===== src/rtl/fetch_pkg.sv =====
// Shared types and helpers for the instruction-fetch front end.
package fetch_pkg;

   localparam logic [31:0] RESET_PC_DEFAULT = 32'h0000_0000;

   // One fetched instruction with the prediction that produced its successor
   typedef struct packed {
      logic [31:0] instr;
      logic [31:0] pc;
      logic        pred_taken;
      logic [31:0] pred_pc;
   } fetch_entry_t;

   // Ceiling log2, used to size FIFO pointers
   function automatic int unsigned log2_ceil(input int unsigned n);
      int unsigned r;
      r = 32'd0;
      for (int unsigned i = 0; i < 32'd32; i++) begin
         if (((n - 32'd1) >> i) != 32'd0) r = i + 32'd1;
      end
      return r;
   endfunction

endpackage


===== src/rtl/fetch_fifo.sv =====
// Registered fetch buffer toward decode; flush empties it in one cycle.
module fetch_fifo
   import fetch_pkg::*;
#(
   parameter int unsigned DEPTH = 2
) (
   input  logic                       clk,
   input  logic                       rst,
   input  logic                       push,
   input  logic                       pop,
   input  logic                       flush,
   input  fetch_entry_t               push_data,
   output fetch_entry_t               head,
   output logic [log2_ceil(DEPTH):0]  count,
   output logic                       empty,
   output logic                       full
);

   localparam int unsigned PTR_W = log2_ceil(DEPTH);
   localparam int unsigned CNT_W = PTR_W + 1;

   fetch_entry_t     mem_q [DEPTH];
   logic [PTR_W-1:0] wr_ptr_q, wr_ptr_d;
   logic [PTR_W-1:0] rd_ptr_q, rd_ptr_d;
   logic [CNT_W-1:0] count_q, count_d;
   logic             do_push, do_pop;

   assign empty   = (count_q == '0);
   assign full    = (count_q == CNT_W'(DEPTH));
   assign count   = count_q;
   assign head    = mem_q[rd_ptr_q];
   // A push into a full buffer is only legal alongside a pop
   assign do_push = push & (~full | pop);
   assign do_pop  = pop & ~empty;

   // Pointer and occupancy update; pointers wrap naturally
   always_comb begin
      wr_ptr_d = wr_ptr_q;
      rd_ptr_d = rd_ptr_q;
      count_d  = count_q;
      if (flush) begin
         wr_ptr_d = '0;
         rd_ptr_d = '0;
         count_d  = '0;
      end else begin
         if (do_push) wr_ptr_d = wr_ptr_q + PTR_W'(1);
         if (do_pop)  rd_ptr_d = rd_ptr_q + PTR_W'(1);
         count_d = count_q + CNT_W'(do_push) - CNT_W'(do_pop);
      end
   end

   // Pointer/count registers
   always_ff @(posedge clk or posedge rst) begin
      if (rst) begin
         wr_ptr_q <= '0;
         rd_ptr_q <= '0;
         count_q  <= '0;
      end else begin
         wr_ptr_q <= wr_ptr_d;
         rd_ptr_q <= rd_ptr_d;
         count_q  <= count_d;
      end
   end

   // Entry storage
   always_ff @(posedge clk or posedge rst) begin
      if (rst) begin
         for (int unsigned i = 0; i < DEPTH; i++) mem_q[i] <= '0;
      end else if (do_push && !flush) begin
         mem_q[wr_ptr_q] <= push_data;
      end
   end

endmodule


===== src/rtl/fetch_pc_unit.sv =====
// Fetch PC owner: issues imem requests, tracks the single outstanding
// response and buffers returned instructions toward decode.
module fetch_pc_unit
   import fetch_pkg::*;
#(
   parameter logic [31:0] RESET_PC   = RESET_PC_DEFAULT,
   parameter int unsigned FIFO_DEPTH = 2
) (
   input  logic        clk,
   input  logic        rst,
   output logic [31:0] bp_pc_fetch,
   input  logic [31:0] bp_pred_pc,
   input  logic        bp_pred_taken,
   output logic        imem_req,
   output logic [31:0] imem_addr,
   input  logic        imem_gnt,
   input  logic        imem_rvalid,
   input  logic [31:0] imem_rdata,
   input  logic        redirect_valid,
   input  logic [31:0] redirect_pc,
   output logic        dec_valid,
   input  logic        dec_ready,
   output logic [31:0] dec_instr,
   output logic [31:0] dec_pc,
   output logic        dec_pred_taken,
   output logic [31:0] dec_pred_pc
);

   localparam int unsigned CNT_W = log2_ceil(FIFO_DEPTH) + 1;
   localparam int unsigned OCC_W = CNT_W + 1;

   logic [31:0]      pc_q, pc_d;
   logic             inflight_q, inflight_d;
   logic             kill_q, kill_d;
   logic [31:0]      meta_pc_q, meta_pc_d;
   logic             meta_taken_q, meta_taken_d;
   logic [31:0]      meta_pred_pc_q, meta_pred_pc_d;

   logic [CNT_W-1:0] fifo_count;
   logic             fifo_empty, fifo_full;
   logic             fifo_push, pop, accept;
   logic [OCC_W-1:0] occ;
   fetch_entry_t     push_entry, head;
   logic             unused_bits;

   assign bp_pc_fetch = pc_q;
   assign imem_addr   = pc_q;
   // Address LSBs are forced to zero; full is implied by the issue guard
   assign unused_bits = ^{redirect_pc[1:0], bp_pred_pc[1:0], fifo_full};

   // Issue guard and response acceptance
   always_comb begin
      pop       = ~fifo_empty & dec_ready;
      occ       = OCC_W'(fifo_count) + OCC_W'(inflight_q) - OCC_W'(pop);
      imem_req  = ~rst & ~redirect_valid & (occ < OCC_W'(FIFO_DEPTH));
      accept    = imem_req & imem_gnt;
      fifo_push = imem_rvalid & inflight_q & ~kill_q & ~redirect_valid;
      push_entry = '{instr: imem_rdata, pc: meta_pc_q,
                     pred_taken: meta_taken_q, pred_pc: meta_pred_pc_q};
   end

   // PC, outstanding-request and metadata next state; redirect wins
   always_comb begin
      pc_d           = pc_q;
      inflight_d     = inflight_q;
      kill_d         = 1'b0;
      meta_pc_d      = meta_pc_q;
      meta_taken_d   = meta_taken_q;
      meta_pred_pc_d = meta_pred_pc_q;
      if (redirect_valid) begin
         pc_d           = {redirect_pc[31:2], 2'b00};
         inflight_d     = 1'b0;
         kill_d         = inflight_q & ~imem_rvalid;
         meta_pc_d      = '0;
         meta_taken_d   = 1'b0;
         meta_pred_pc_d = '0;
      end else if (accept) begin
         pc_d           = {bp_pred_pc[31:2], 2'b00};
         inflight_d     = 1'b1;
         meta_pc_d      = pc_q;
         meta_taken_d   = bp_pred_taken;
         meta_pred_pc_d = {bp_pred_pc[31:2], 2'b00};
      end else if (imem_rvalid) begin
         inflight_d     = 1'b0;
      end
   end

   // State registers
   always_ff @(posedge clk or posedge rst) begin
      if (rst) begin
         pc_q           <= {RESET_PC[31:2], 2'b00};
         inflight_q     <= 1'b0;
         kill_q         <= 1'b0;
         meta_pc_q      <= '0;
         meta_taken_q   <= 1'b0;
         meta_pred_pc_q <= '0;
      end else begin
         pc_q           <= pc_d;
         inflight_q     <= inflight_d;
         kill_q         <= kill_d;
         meta_pc_q      <= meta_pc_d;
         meta_taken_q   <= meta_taken_d;
         meta_pred_pc_q <= meta_pred_pc_d;
      end
   end

   fetch_fifo #(.DEPTH(FIFO_DEPTH)) u_fifo (
      .clk       (clk),
      .rst       (rst),
      .push      (fifo_push),
      .pop       (pop),
      .flush     (redirect_valid),
      .push_data (push_entry),
      .head      (head),
      .count     (fifo_count),
      .empty     (fifo_empty),
      .full      (fifo_full)
   );

   // Decode-facing view of the buffer head; data reads zero when empty
   always_comb begin
      dec_valid      = ~fifo_empty;
      dec_instr      = '0;
      dec_pc         = '0;
      dec_pred_taken = 1'b0;
      dec_pred_pc    = '0;
      if (!fifo_empty) begin
         dec_instr      = head.instr;
         dec_pc         = head.pc;
         dec_pred_taken = head.pred_taken;
         dec_pred_pc    = head.pred_pc;
      end
   end

endmodule


===== config.mk =====
export PLATFORM = asap7
export DESIGN_NAME = fetch_pc_unit
export DESIGN_NICKNAME = d
export VERILOG_FILES = /design/src/rtl/fetch_pkg.sv /design/src/rtl/fetch_fifo.sv /design/src/rtl/fetch_pc_unit.sv
export SDC_FILE = /design/constraint.sdc
export NUM_CORES = 1
export LEC_CHECK = 0
export BUFFER_PORTS_ARGS = -buffer_cell BUFx2_ASAP7_75t_R
export CAP_MARGIN = 20
export CORE_AREA = 0.5 0.5 20 20.2
export CORNER = BC
export CTS_CLUSTER_DIAMETER = 8
export DETAILED_ROUTE_END_ITERATION = 10
export DIE_AREA = 0 0 20.5 20.7
export GPL_ROUTABILITY_DRIVEN = 0
export HOLD_SLACK_MARGIN = 2.0
export PLACE_DENSITY = 0.9
export SYNTH_ARGS = -nofsm -noshare
export SYNTH_HDL_FRONTEND = slang
export SYNTH_SLANG_ARGS = --single-unit

===== constraint.sdc =====
# times in ps, capacitances in fF
create_clock -name clk -period 1410 [get_ports clk]
set_input_delay 282 -clock clk [delete_from_list [all_inputs] [get_ports clk]]
set_output_delay 282 -clock clk [all_outputs]
set_load 2 [all_outputs]

==> metrics.md, run 1 <==
| Metric | Value |
|---|---|
| Fin crit share | 48.2% |
| Library cells used by synthesis | 30 |
| Pwr dens | 2860 nW/um^2 |
| DRC | 0 |
| Latest clock arrival within the worst-skew pair | 70 ps |
| Critical path capture point type | output pin |
| Clock transition at path regs | 11 ps |
| Total GRT Usage | 12.3% |
| Top cell type's share of synthesized area | 51.9% |
| GRT overflow | 0 |
| Routed WL | 4310 um |
| VDD IR-drop max | 0.829 mV |
| First-pass GRT wire length | 6700 um |
| I/O pin count | 266 |
| Antenna viol nets, final | 0 |
| CTS max path bufs | 3 |
| Leakage | 125 nW |
| Fraction of the mapped netlist area in simple logic gates | 18.4% |
| Setup repair after global routing missed its margin | false |
| Mean area per synthesized cell | 0.152 um^2 |
| CTS tree | done |
| Clock sinks | 283 |
| HPWL Detailed | 2880 um |
| Final Critical Period | 679 ps |
| Flops & latches, synth | 283 |
| Area growth, synth to finish | 15.9% |
| DRT iter0 DRCs | 389 |
| CP arrival | 397 ps |
| Sequential area share after synthesis | 51.9% |
| Vias in the first global route | 13200 |
| Final Skew | 4.39 ps |
| Adder-Cell Fraction of Synth Area | 0% |
| Final hold violations | 0 |
| Largest net degree at the start of global routing | 147 |
| HP Class | flip-flop to flip-flop |
| DR vias | 14100 |
| WL/cell | 2.19 um |
| Via-per-instance ratio | 7.13 |
| Compound-cell area share of the yosys netlist | 20.9% |
| Area contributors post-synth | DFFASRHQNx1, NAND2x1, OA21x2, OA211x2, BUFx2 |
| Max-cap violations | 0 |
| Xor/xnor share of the synthesized area | 0.0776% |
| Async SR Flop Fraction | 100% |
| CTS buffer count | 35 |
| Ys Warns | 1 |
| Max H-tree Level | 2 |
| Synth area leader | DFFASRHQNx1 |
| F_max | 1.47 GHz |
| Antenna fix cells | 0 |
| Share of cells above drive strength 1 | 38.6% |
| Critical path startpoint category | flip-flop |
| M2 wire length | 1330 um |
| Failing checks | slew limit |
| Port Buffer Count | 253 |
| Post-CTS Setup Bufs | 0 |
| CP Max Fanout | 98 |
| Most frequent cells in the layout | DFFASRHQNx1, TIEHIx1, BUFx2, NAND2x1, OA21x2 |
| Rows | 72 |
| Chip Width | 20.5 um |
| CTS Hold Bufs | 0 |
| Top_reg_cell synth | DFFASRHQNx1 |
| Worst-Margin Slew | 387 ps |
| Final-report max-slew violation count | 107 |
| Worst path required time | 1128 ps |
| Die ar. | 424 um^2 |
| Core footprint | 378 um^2 |
| Setup violators final | 0 |
| Nets@finish | 1915 |
| Syn Inst Count | 1360 |
| Largest family of logic cells by synthesized area | compound AO/OA/AOI/OAI gates |
| Critical Setup Path Class | flip-flop to output pin |
| DIE HEIGHT | 20.7 um |
| Fin Setup TNS | 0 ps |
| M3 wire len | 2160 um |
| Post-Syn Area | 207 um^2 |
| DRT Pass-1 Iters | 4 |
| Status | finished with violations |
| WL M4 | 655 um |
| Slew HR | -20.9% |
| Root Driver | BUFx4 |
| Initial core utilization | 54.7% |
| Cts repair resizes | 0 |
| Final Power | 0.686 mW |
[layout make-up]
| type | count | area [um^2] |
|---|---|---|
| clock buffers | 48 | 7.17 |
| clock inverters | 3 | 0.277 |
| flip-flops and latches | 283 | 107 |
| well taps | 144 | 4.20 |
| repair buffers | 267 | 20.4 |
| inverters | 132 | 5.82 |
| fillers | 1798 | 138 |
| multi-input cells | 802 | 81.7 |
| tie cells | 291 | 12.7 |
[worst paths after layout]
kind                       cells after the start       startpoint  slack, ps          endpoint
min                                            1   bp_pc_fetch[4]         39      meta_pc_q[4]
max reg2reg                                    6  u_fifo.count[0]       1004  u_fifo.mem_q[42]
min in group asynchronous                      2              rst        219   u_fifo.mem_q[3]
max in group asynchronous                      5              rst       1029  u_fifo.mem_q[46]
max                                            4  u_fifo.rd_ptr_q        731        dec_pc[21]
min reg2reg                                    1   bp_pc_fetch[4]         39      meta_pc_q[4]
[routing by layer]
layer	GRT usage, %	vias up	share of wire (%)
M5	3.17	0	3.9
M2	28.3	7658	31
M1	-	5017	-
M4	3.81	190	15
M6	0	0	0
M3	25.2	1189	50
M7	0	-	0
[flip-flops by register name, indices dropped and copies added (netlist names)]
signal / flops
u_fifo.count: 2
u_fifo.mem_q: 186
meta_pc_q: 30
meta_taken_q: 1
u_fifo.rd_ptr_q: 1
meta_pred_pc_q: 30
bp_pc_fetch: 30
kill_q: 1
u_fifo.wr_ptr_q: 1
inflight_q: 1
[per-stage QoR]
step	setup WS, ps	instances	hold WS [ps]	util [%]	cell area [um^2]
2_1_floorplan	588	1649	38.4	-	219
3_3_place_gp	737	1915	39.4	61.2	231
3_5_place_dp	735	1917	39.8	61.3	231
4_1_cts	735	1968	39.1	63.2	239
5_1_grt	731	1970	39.2	63.4	240
6_report	731	1970	38.8	63.4	240
[critical path, stage by stage, from the launching register on]
cell and delay [ps]:
DFFASRHQNx1 79, BUFx6f 35, NAND2x1 52, OA211x2 26
BUFx2 18
[report_power, final]
group,internal [mW],switching (mW)
clock network,0.128,0.104
logic,0.0662,0.0661
registers,0.284,0.0381
total,0.478,0.208
[cells in the mapped netlist (2+ instances only)]
| cell | instances |
|---|---|
| DFFASRHQNx1 | 283 |
| NAND2x1 | 188 |
| OA21x2 | 159 |
| INVx1 | 131 |
| BUFx2 | 104 |
| OA211x2 | 94 |
| AND2x2 | 69 |
| AOI21x1 | 62 |
| NOR2x1 | 61 |
| OR3x1 | 33 |
| OAI21x1 | 32 |
| OR2x2 | 32 |
| AO221x1 | 30 |
| AND2x4 | 23 |
| BUFx3 | 18 |
| BUFx6f | 9 |
| AND3x1 | 6 |
| BUFx4f | 6 |
| AO21x1 | 4 |
| BUFx12f | 4 |
| AND4x1 | 2 |
| OR4x1 | 2 |
[cell families (layout without fill, tap and decap cells)]
group                     Yosys count  count (layout)
DFF                               283             283
AOI/OAI and AO/OA                 383             383
xor gates and xnor gates            1               1
buffers and inverters             273             450
other                               2             291
and+or+nand+nor                   418             418
(Power assumes the default switching activity.)
==> run 2: changes to the inputs <==
Settings changed: CORE_AREA 0.5 0.5 20 20.2 to 0.5 0.5 20.6 20.8, DIE_AREA 0 0 20.5 20.7 to 0 0 21.1 21.3, PLACE_DENSITY 0.9 to 0.89.
Clock period 1410 ps to 560 ps, I/O delays scaled along.
==> run 2 against run 1 <==
- core utilization decreased by 4.2 points
- non-clock buffer count up 3
- the flow now finishes without violations
- clock power increased to 2.6 times the previous value
- die area grew 5.9%
- global-route usage down 0.51 points
- register-to-register slack lost 780 ps
- count of clock-buffer cells in the layout increased by 6
- clock skew shrank 0.069 ps
==> metrics.md, run 2 (synthesis gave the netlist of run 1 again) <==
| Metric | Value |
|---|---|
| Final-report max-slew violation count | 0 (was 107) |
| Vias in the first global route | 13200 (about the same) |
| CP arrival | 325 ps (was 397 ps) |
| R2R Setup Slk | 227 ps (was 1004 ps) |
| CP Max Fanout | 96 (was 98) |
| Cts repair resizes | 0 (unchanged) |
| Setup repair after global routing missed its margin | false (unchanged) |
| DRT Pass-1 Iters | 4 (unchanged) |
| Root Driver | BUFx4 (unchanged) |
| Initial core utilization | 50.9% (was 54.7%) |
| Core footprint | 406 um^2 (was 378 um^2) |
| Most flops, register | u_fifo.mem_q (unchanged) |
| Max reg flops | 186 (unchanged) |
| Largest net degree at the start of global routing | 121 (was 147) |
| Final Power | 1.76 mW (was 0.686 mW) |
| Port Buffer Count | 253 (unchanged) |
| F_max | 2.29 GHz |
| Max H-tree Level | 2 (unchanged) |
| VDD IR-drop max | 2.14 mV (was 0.829 mV) |
| CTS Hold Bufs | 0 (unchanged) |
| Rows | 75 (was 72) |
| Final Skew | 4.32 ps (was 4.39 ps) |
| Fin Hold WS | 39.6 ps (was 38.8 ps) |
| Worst-Margin Slew | 277 ps (was 387 ps) |
| Clock transition at path regs | 11 ps (about the same) |
| HP Class | flip-flop to flip-flop (unchanged) |
| Fin crit share | 78.0% |
| Pwr dens | 7300 nW/um^2 (was 2860 nW/um^2) |
| Final Core Density | 59.2% (was 63.4%) |
| Worst reg2reg endpoint | u_fifo.mem_q[119] (was u_fifo.mem_q[42]) |
| First-pass GRT wire length | 6890 um (was 6700 um) |
| Total GRT Usage | 11.8% (was 12.3%) |
| DIE HEIGHT | 21.3 um (was 20.7 um) |
| M2 usage | 26.0% (was 28.3%) |
| GRT overflow | 0 (unchanged) |
| Area growth, synth to finish | 16.3% (was 15.9%) |
| Reg2Reg Depth | 5 (was 6) |
| Placed cells | 1928 (was 1917) |
| Latest clock arrival within the worst-skew pair | 72 ps (was 70 ps) |
| DR vias | 14100 (about the same) |
| R2R Path Start | u_fifo.count[1] (was u_fifo.count[0]) |
| WL/cell | 2.20 um (was 2.19 um) |
| Most frequent cells in the layout | DFFASRHQNx1, TIEHIx1, BUFx2, NAND2x1, OA21x2 (unchanged) |
| HPWL Detailed | 2920 um (was 2880 um) |
| Nets@finish | 1917 (was 1915) |
| Antenna fix cells | 0 (unchanged) |
| Clock sinks | 283 (unchanged) |
| Hold path endpoint | u_fifo.mem_q[138] (was meta_pc_q[4]) |
| Critical Setup Path Class | flip-flop to output pin (unchanged) |
| CTS buffer count | 34 (was 35) |
| Status | complete, no violations (was finished with violations) |
| Critical path startpoint category | flip-flop (unchanged) |
| Chip Width | 21.1 um (was 20.5 um) |
| Layer with the highest usage | M2 (unchanged) |
| M3 Use GR | 24.9% (was 25.2%) |
| CTS tree | done (unchanged) |
| Worst path required time | 448 ps (was 1128 ps) |
| I/O pin count | 266 (unchanged) |
| Slew HR | 13.4% (was -20.9%) |
| Die ar. | 449 um^2 (was 424 um^2) |
| DRT iter0 DRCs | 503 (was 389) |
| HP Start | u_fifo.mem_q[138] (was bp_pc_fetch[4]) |
| Share of cells above drive strength 1 | 38.9% (was 38.6%) |
| Final Critical Period | 437 ps |
| Routed WL | 4380 um (was 4310 um) |
| Final Non-Filler Cells | 1985 (was 1970) |
| Final hold violations | 0 (unchanged) |
| Leakage | 126 nW (was 125 nW) |
| GR Layer Usage M4 | 4.51% (was 3.81%) |
| Antenna viol nets, final | 0 (unchanged) |
| Hold depth | 1 (unchanged) |
| Via-per-instance ratio | 7.13 (about the same) |
| Max-cap violations | 0 (unchanged) |
| Setup violators final | 0 (unchanged) |
| Critical path capture point type | output pin (unchanged) |
| DRC | 0 (unchanged) |
| CTS max path bufs | 3 (unchanged) |
| Post-CTS Setup Bufs | 0 (unchanged) |
| Fin Setup TNS | 0 ps (unchanged) |
## run 2: cell count changes in the layout (fill, tap and decap cells not counted), sizes merged
cell / change
BUF: +9
## run 2: worst max-delay path by stage
stage,start,to,slack [ps],cells after the start
2_1_floorplan,rst,bp_pc_fetch[10],182,1
3_3_place_gp,redirect_valid,u_fifo.mem_q[115],190,5
3_5_place_dp,redirect_valid,u_fifo.mem_q[108],188,5
4_1_cts,u_fifo.count[0],dec_pred_pc[27],129,3
5_1_grt,u_fifo.count[0],dec_pc[21],112,3
6_report,u_fifo.count[0],dec_pc[14],123,3
## run 2: worst max-delay path, stage by stage, from the launching register on
cell and delay (ps):
DFFASRHQNx1 63, NAND2x2 78, OA211x2 71, BUFx2 18
## run 2: cell type report
cell class	instances	area [um^2]
flip-flops and latches	283	107
multi-input cells	802	81.7
clock buffers	54	7.81
clock inverters	3	0.248
well taps	150	4.37
inverters	132	5.85
tie cells	291	12.7
fillers	1873	165
repair buffers	270	20.3
## run 2: routing by layer
layer  routed length (um)  part of all wire (%)
M2                   1350                    31
M3                   2280                    52
M4                    624                    14
M5                    119                   2.7
M6                      0                     0
M7                      0                     0
## run 2: report_power, final
| group | total (mW) | switching (mW) | leakage (nW) | internal, mW |
|---|---|---|---|---|
| clock | 0.613 | 0.267 | 6.68 | 0.346 |
| sequential | 0.809 | 0.0948 | 31.3 | 0.714 |
| combinational | 0.334 | 0.168 | 87.6 | 0.165 |
| total | 1.76 | 0.530 | 126 | 1.22 |
## run 2: metrics by stage
stage / cell area [um^2] / setup slack [ps]
detailed placement: 232 / 188
CTS: 240 / 129
global placement: 232 / 190
finish: 240 / 123
floorplan: 219 / 182
global route: 240 / 112
==> run 3: changes to the inputs <==
Clock period 560 ps to 355 ps, I/O delays scaled along.
==> run 3 against run 2 <==
- the run now ends with slew limit, setup timing unresolved
- largest power group unchanged
- first-iteration DRC count fell by 36%
- clock power is 43% higher
- critical path type unchanged
- die area did not move
- via count rose by 1.4%
- final cell count increased by 1.2%
- global-route usage down 0.21 points
==> metrics.md, run 3 (synthesis gave the netlist of run 1 again) <==
| Metric | Value |
|---|---|
| Status | finished with violations (was complete, no violations) |
| Failing checks | slew limit, setup timing |
| Nets@finish | 1945 (was 1917) |
| F_max | 2.55 GHz |
| Sequential fraction of design power | 47.6% (was 46.1%) |
| CP Max Fanout | 118 (was 96) |
| Most common cell after layout, fill and taps aside | BUFx2 |
| Antenna viol nets, final | 0 (unchanged) |
| WL/cell | 2.19 um (was 2.20 um) |
| Antenna fix cells | 0 (unchanged) |
| Leakage | 128 nW (was 126 nW) |
| Final hold violations | 0 (unchanged) |
| HPWL Detailed | 3040 um (was 2920 um) |
| First-pass GRT wire length | 6820 um (was 6890 um) |
| CTS buffer count | 31 (was 34) |
| Final Skew | 7.27 ps (was 4.32 ps) |
| Port Buffer Count | 253 (unchanged) |
| Rows | 75 (unchanged) |
| HP Class | input pin to async pin (was flip-flop to flip-flop) |
| Placed Instance Area | 234 um^2 (was 232 um^2) |
| Critical Setup Path Class | flip-flop to output pin (unchanged) |
| Clock sinks | 283 (unchanged) |
| Logic pwr share | 19.9% (was 19.0%) |
| Core footprint | 406 um^2 (unchanged) |
| Slew HR | -4.24% (was 13.4%) |
| Critical path capture point type | output pin (unchanged) |
| Most frequent cells in the layout | BUFx2, DFFASRHQNx1, TIEHIx1, NAND2x1, OA21x2 (was DFFASRHQNx1, TIEHIx1, BUFx2, NAND2x1, OA21x2) |
| Worst-Margin Slew | 334 ps (was 277 ps) |
| Most flops, register | u_fifo.mem_q (unchanged) |
| Max-cap violations | 0 (unchanged) |
| Worst path required time | 284 ps (was 448 ps) |
| Routed WL | 4390 um (was 4380 um) |
| Chip Width | 21.1 um (unchanged) |
| Fin area | 242 um^2 (was 240 um^2) |
| Root Driver | BUFx4 (unchanged) |
| Setup crit start | u_fifo.rd_ptr_q (was u_fifo.count[0]) |
| VDD IR-drop max | 3.77 mV (was 2.14 mV) |
| Via-per-instance ratio | 7.14 (was 7.13) |
| Place WS | 70.7 ps (was 188 ps) |
| Pwr dens | 11100 nW/um^2 (was 7300 nW/um^2) |
| Vias in the first global route | 13100 (was 13200) |
| Max H-tree Level | 1 (was 2) |
| DR vias | 14300 (was 14100) |
| Worst reg2reg endpoint | u_fifo.mem_q[147] (was u_fifo.mem_q[119]) |
| Setup repair after global routing missed its margin | true (was false) |
| Net Sw Frac | 30.7% (was 30.2%) |
| Internal | 1.86 mW (was 1.22 mW) |
| Fillers | 1825 (was 1873) |
| Area growth, synth to finish | 17.2% (was 16.3%) |
| R2R Setup Slk | 89 ps (was 227 ps) |
| Share of cells above drive strength 1 | 39.8% (was 38.9%) |
| Net Switching | 0.824 mW (was 0.530 mW) |
| CTS tree | done (unchanged) |
| Max reg flops | 186 (unchanged) |
| Latest clock arrival within the worst-skew pair | 78 ps (was 72 ps) |
| CP arrival | 322 ps (was 325 ps) |
| I/O pin count | 266 (unchanged) |
| Die ar. | 449 um^2 (unchanged) |
| Final Worst Setup Slack | -37.7 ps (was 123 ps) |
| Total GRT Usage | 11.5% (was 11.8%) |
| Clock network fraction of total power | 32.5% (was 34.9%) |
| DRT Pass-1 Iters | 5 (was 4) |
| CTS max path bufs | 3 (unchanged) |
| Fin crit share | 111% |
| Final Critical Period | 393 ps |
| GRT overflow | 0 (unchanged) |
| Final-report max-slew violation count | 26 (was 0) |
| Largest net degree at the start of global routing | 119 (was 121) |
| Initial core utilization | 50.9% (unchanged) |
| DRC | 0 (unchanged) |
| DRT iter0 DRCs | 323 (was 503) |
| R2R Path Start | u_fifo.count[1] (unchanged) |
| Clock transition at path regs | 12 ps (was 11 ps) |
| Reg2Reg Depth | 6 (was 5) |
| Critical path startpoint category | flip-flop (unchanged) |
| Fin Setup TNS | -918 ps (was 0 ps) |
| DIE HEIGHT | 21.3 um (unchanged) |
| Setup violators final | 45 (was 0) |
## run 3: cell count changes in the layout (fill, tap and decap cells not counted), moves of 2 or more
| cell | previous run | this run |
|---|---|---|
| BUFx8 | 35 | 31 |
| BUFx6f | 7 | 10 |
| BUFx4 | 5 | 3 |
| NAND2x2 | 1 | 3 |
| BUFx2 | 266 | 284 |
| BUFx3 | 10 | 20 |
| NAND2x1 | 187 | 185 |
## run 3: power groups by stage
stage	Clock, mW	Combinational (mW)	Sequential (mW)
6_report	0.874	0.534	1.28
5_1_grt	0.914	0.561	1.29
4_1_cts	0.877	0.524	1.28
3_5_place_dp	0	0.521	1.30
3_3_place_gp	0	0.510	1.29
2_1_floorplan	0	0.431	1.28
## run 3: area by class of cell
class | count | area [um^2] | share of cell area [%]
timing repair buffer | 301 | 23.3 | 9.63
clock inverter | 2 | 0.160 | 0.0662
sequential | 283 | 107 | 44.3
tie | 291 | 12.7 | 5.25
multi-input combinational | 802 | 81.8 | 33.8
tap | 150 | 4.37 | 1.81
inverter | 132 | 5.85 | 2.41
clock buffer | 48 | 6.75 | 2.79
## run 3: layer usage
metal  wire length [um]  global-route usage (%)
M5                  148                    2.56
M4                  605                    3.62
M2                 1350                    25.8
M3                 2290                    24.6
M7                    0                       0
M6                    0                       0
## run 3: critical path: stages, from the launching register on
cell         delay [ps]
DFFASRHQNx1          53
BUFx24               29
NAND2x1              39
OA211x2              23
BUFx2                17
## run 3: what timing repair did
item | in CTS | in global routing
hold endpoints to repair | 0 | 17
setup buffers | 0 | 2
setup endpoints to repair | 0 | 44
resized for setup | 0 | 2
hold buffers | 0 | 17
## run 3: worst max-delay path by stage
stage | cells after the start | to | slack [ps]
2_1_floorplan | 1 | bp_pc_fetch[10] | 18
3_3_place_gp | 7 | u_fifo.mem_q[162] | 72
5_1_grt | 4 | dec_pc[22] | -7
3_5_place_dp | 7 | u_fifo.mem_q[162] | 71
6_report | 4 | dec_pc[22] | -38
4_1_cts | 4 | dec_pc[20] | 13
## run 3: stage by stage
step                hold slack, ps  std cells  utilization (%)  power [mW]
detailed placement            39.7       1940             57.6        1.82
finish                        3.33       2009             59.7        2.69
floorplan                     38.4       1649                -        1.71
CTS                           3.66       1990             59.3        2.68
global route                  1.87       2009             59.7        2.76
global placement              39.4       1940             57.6        1.80
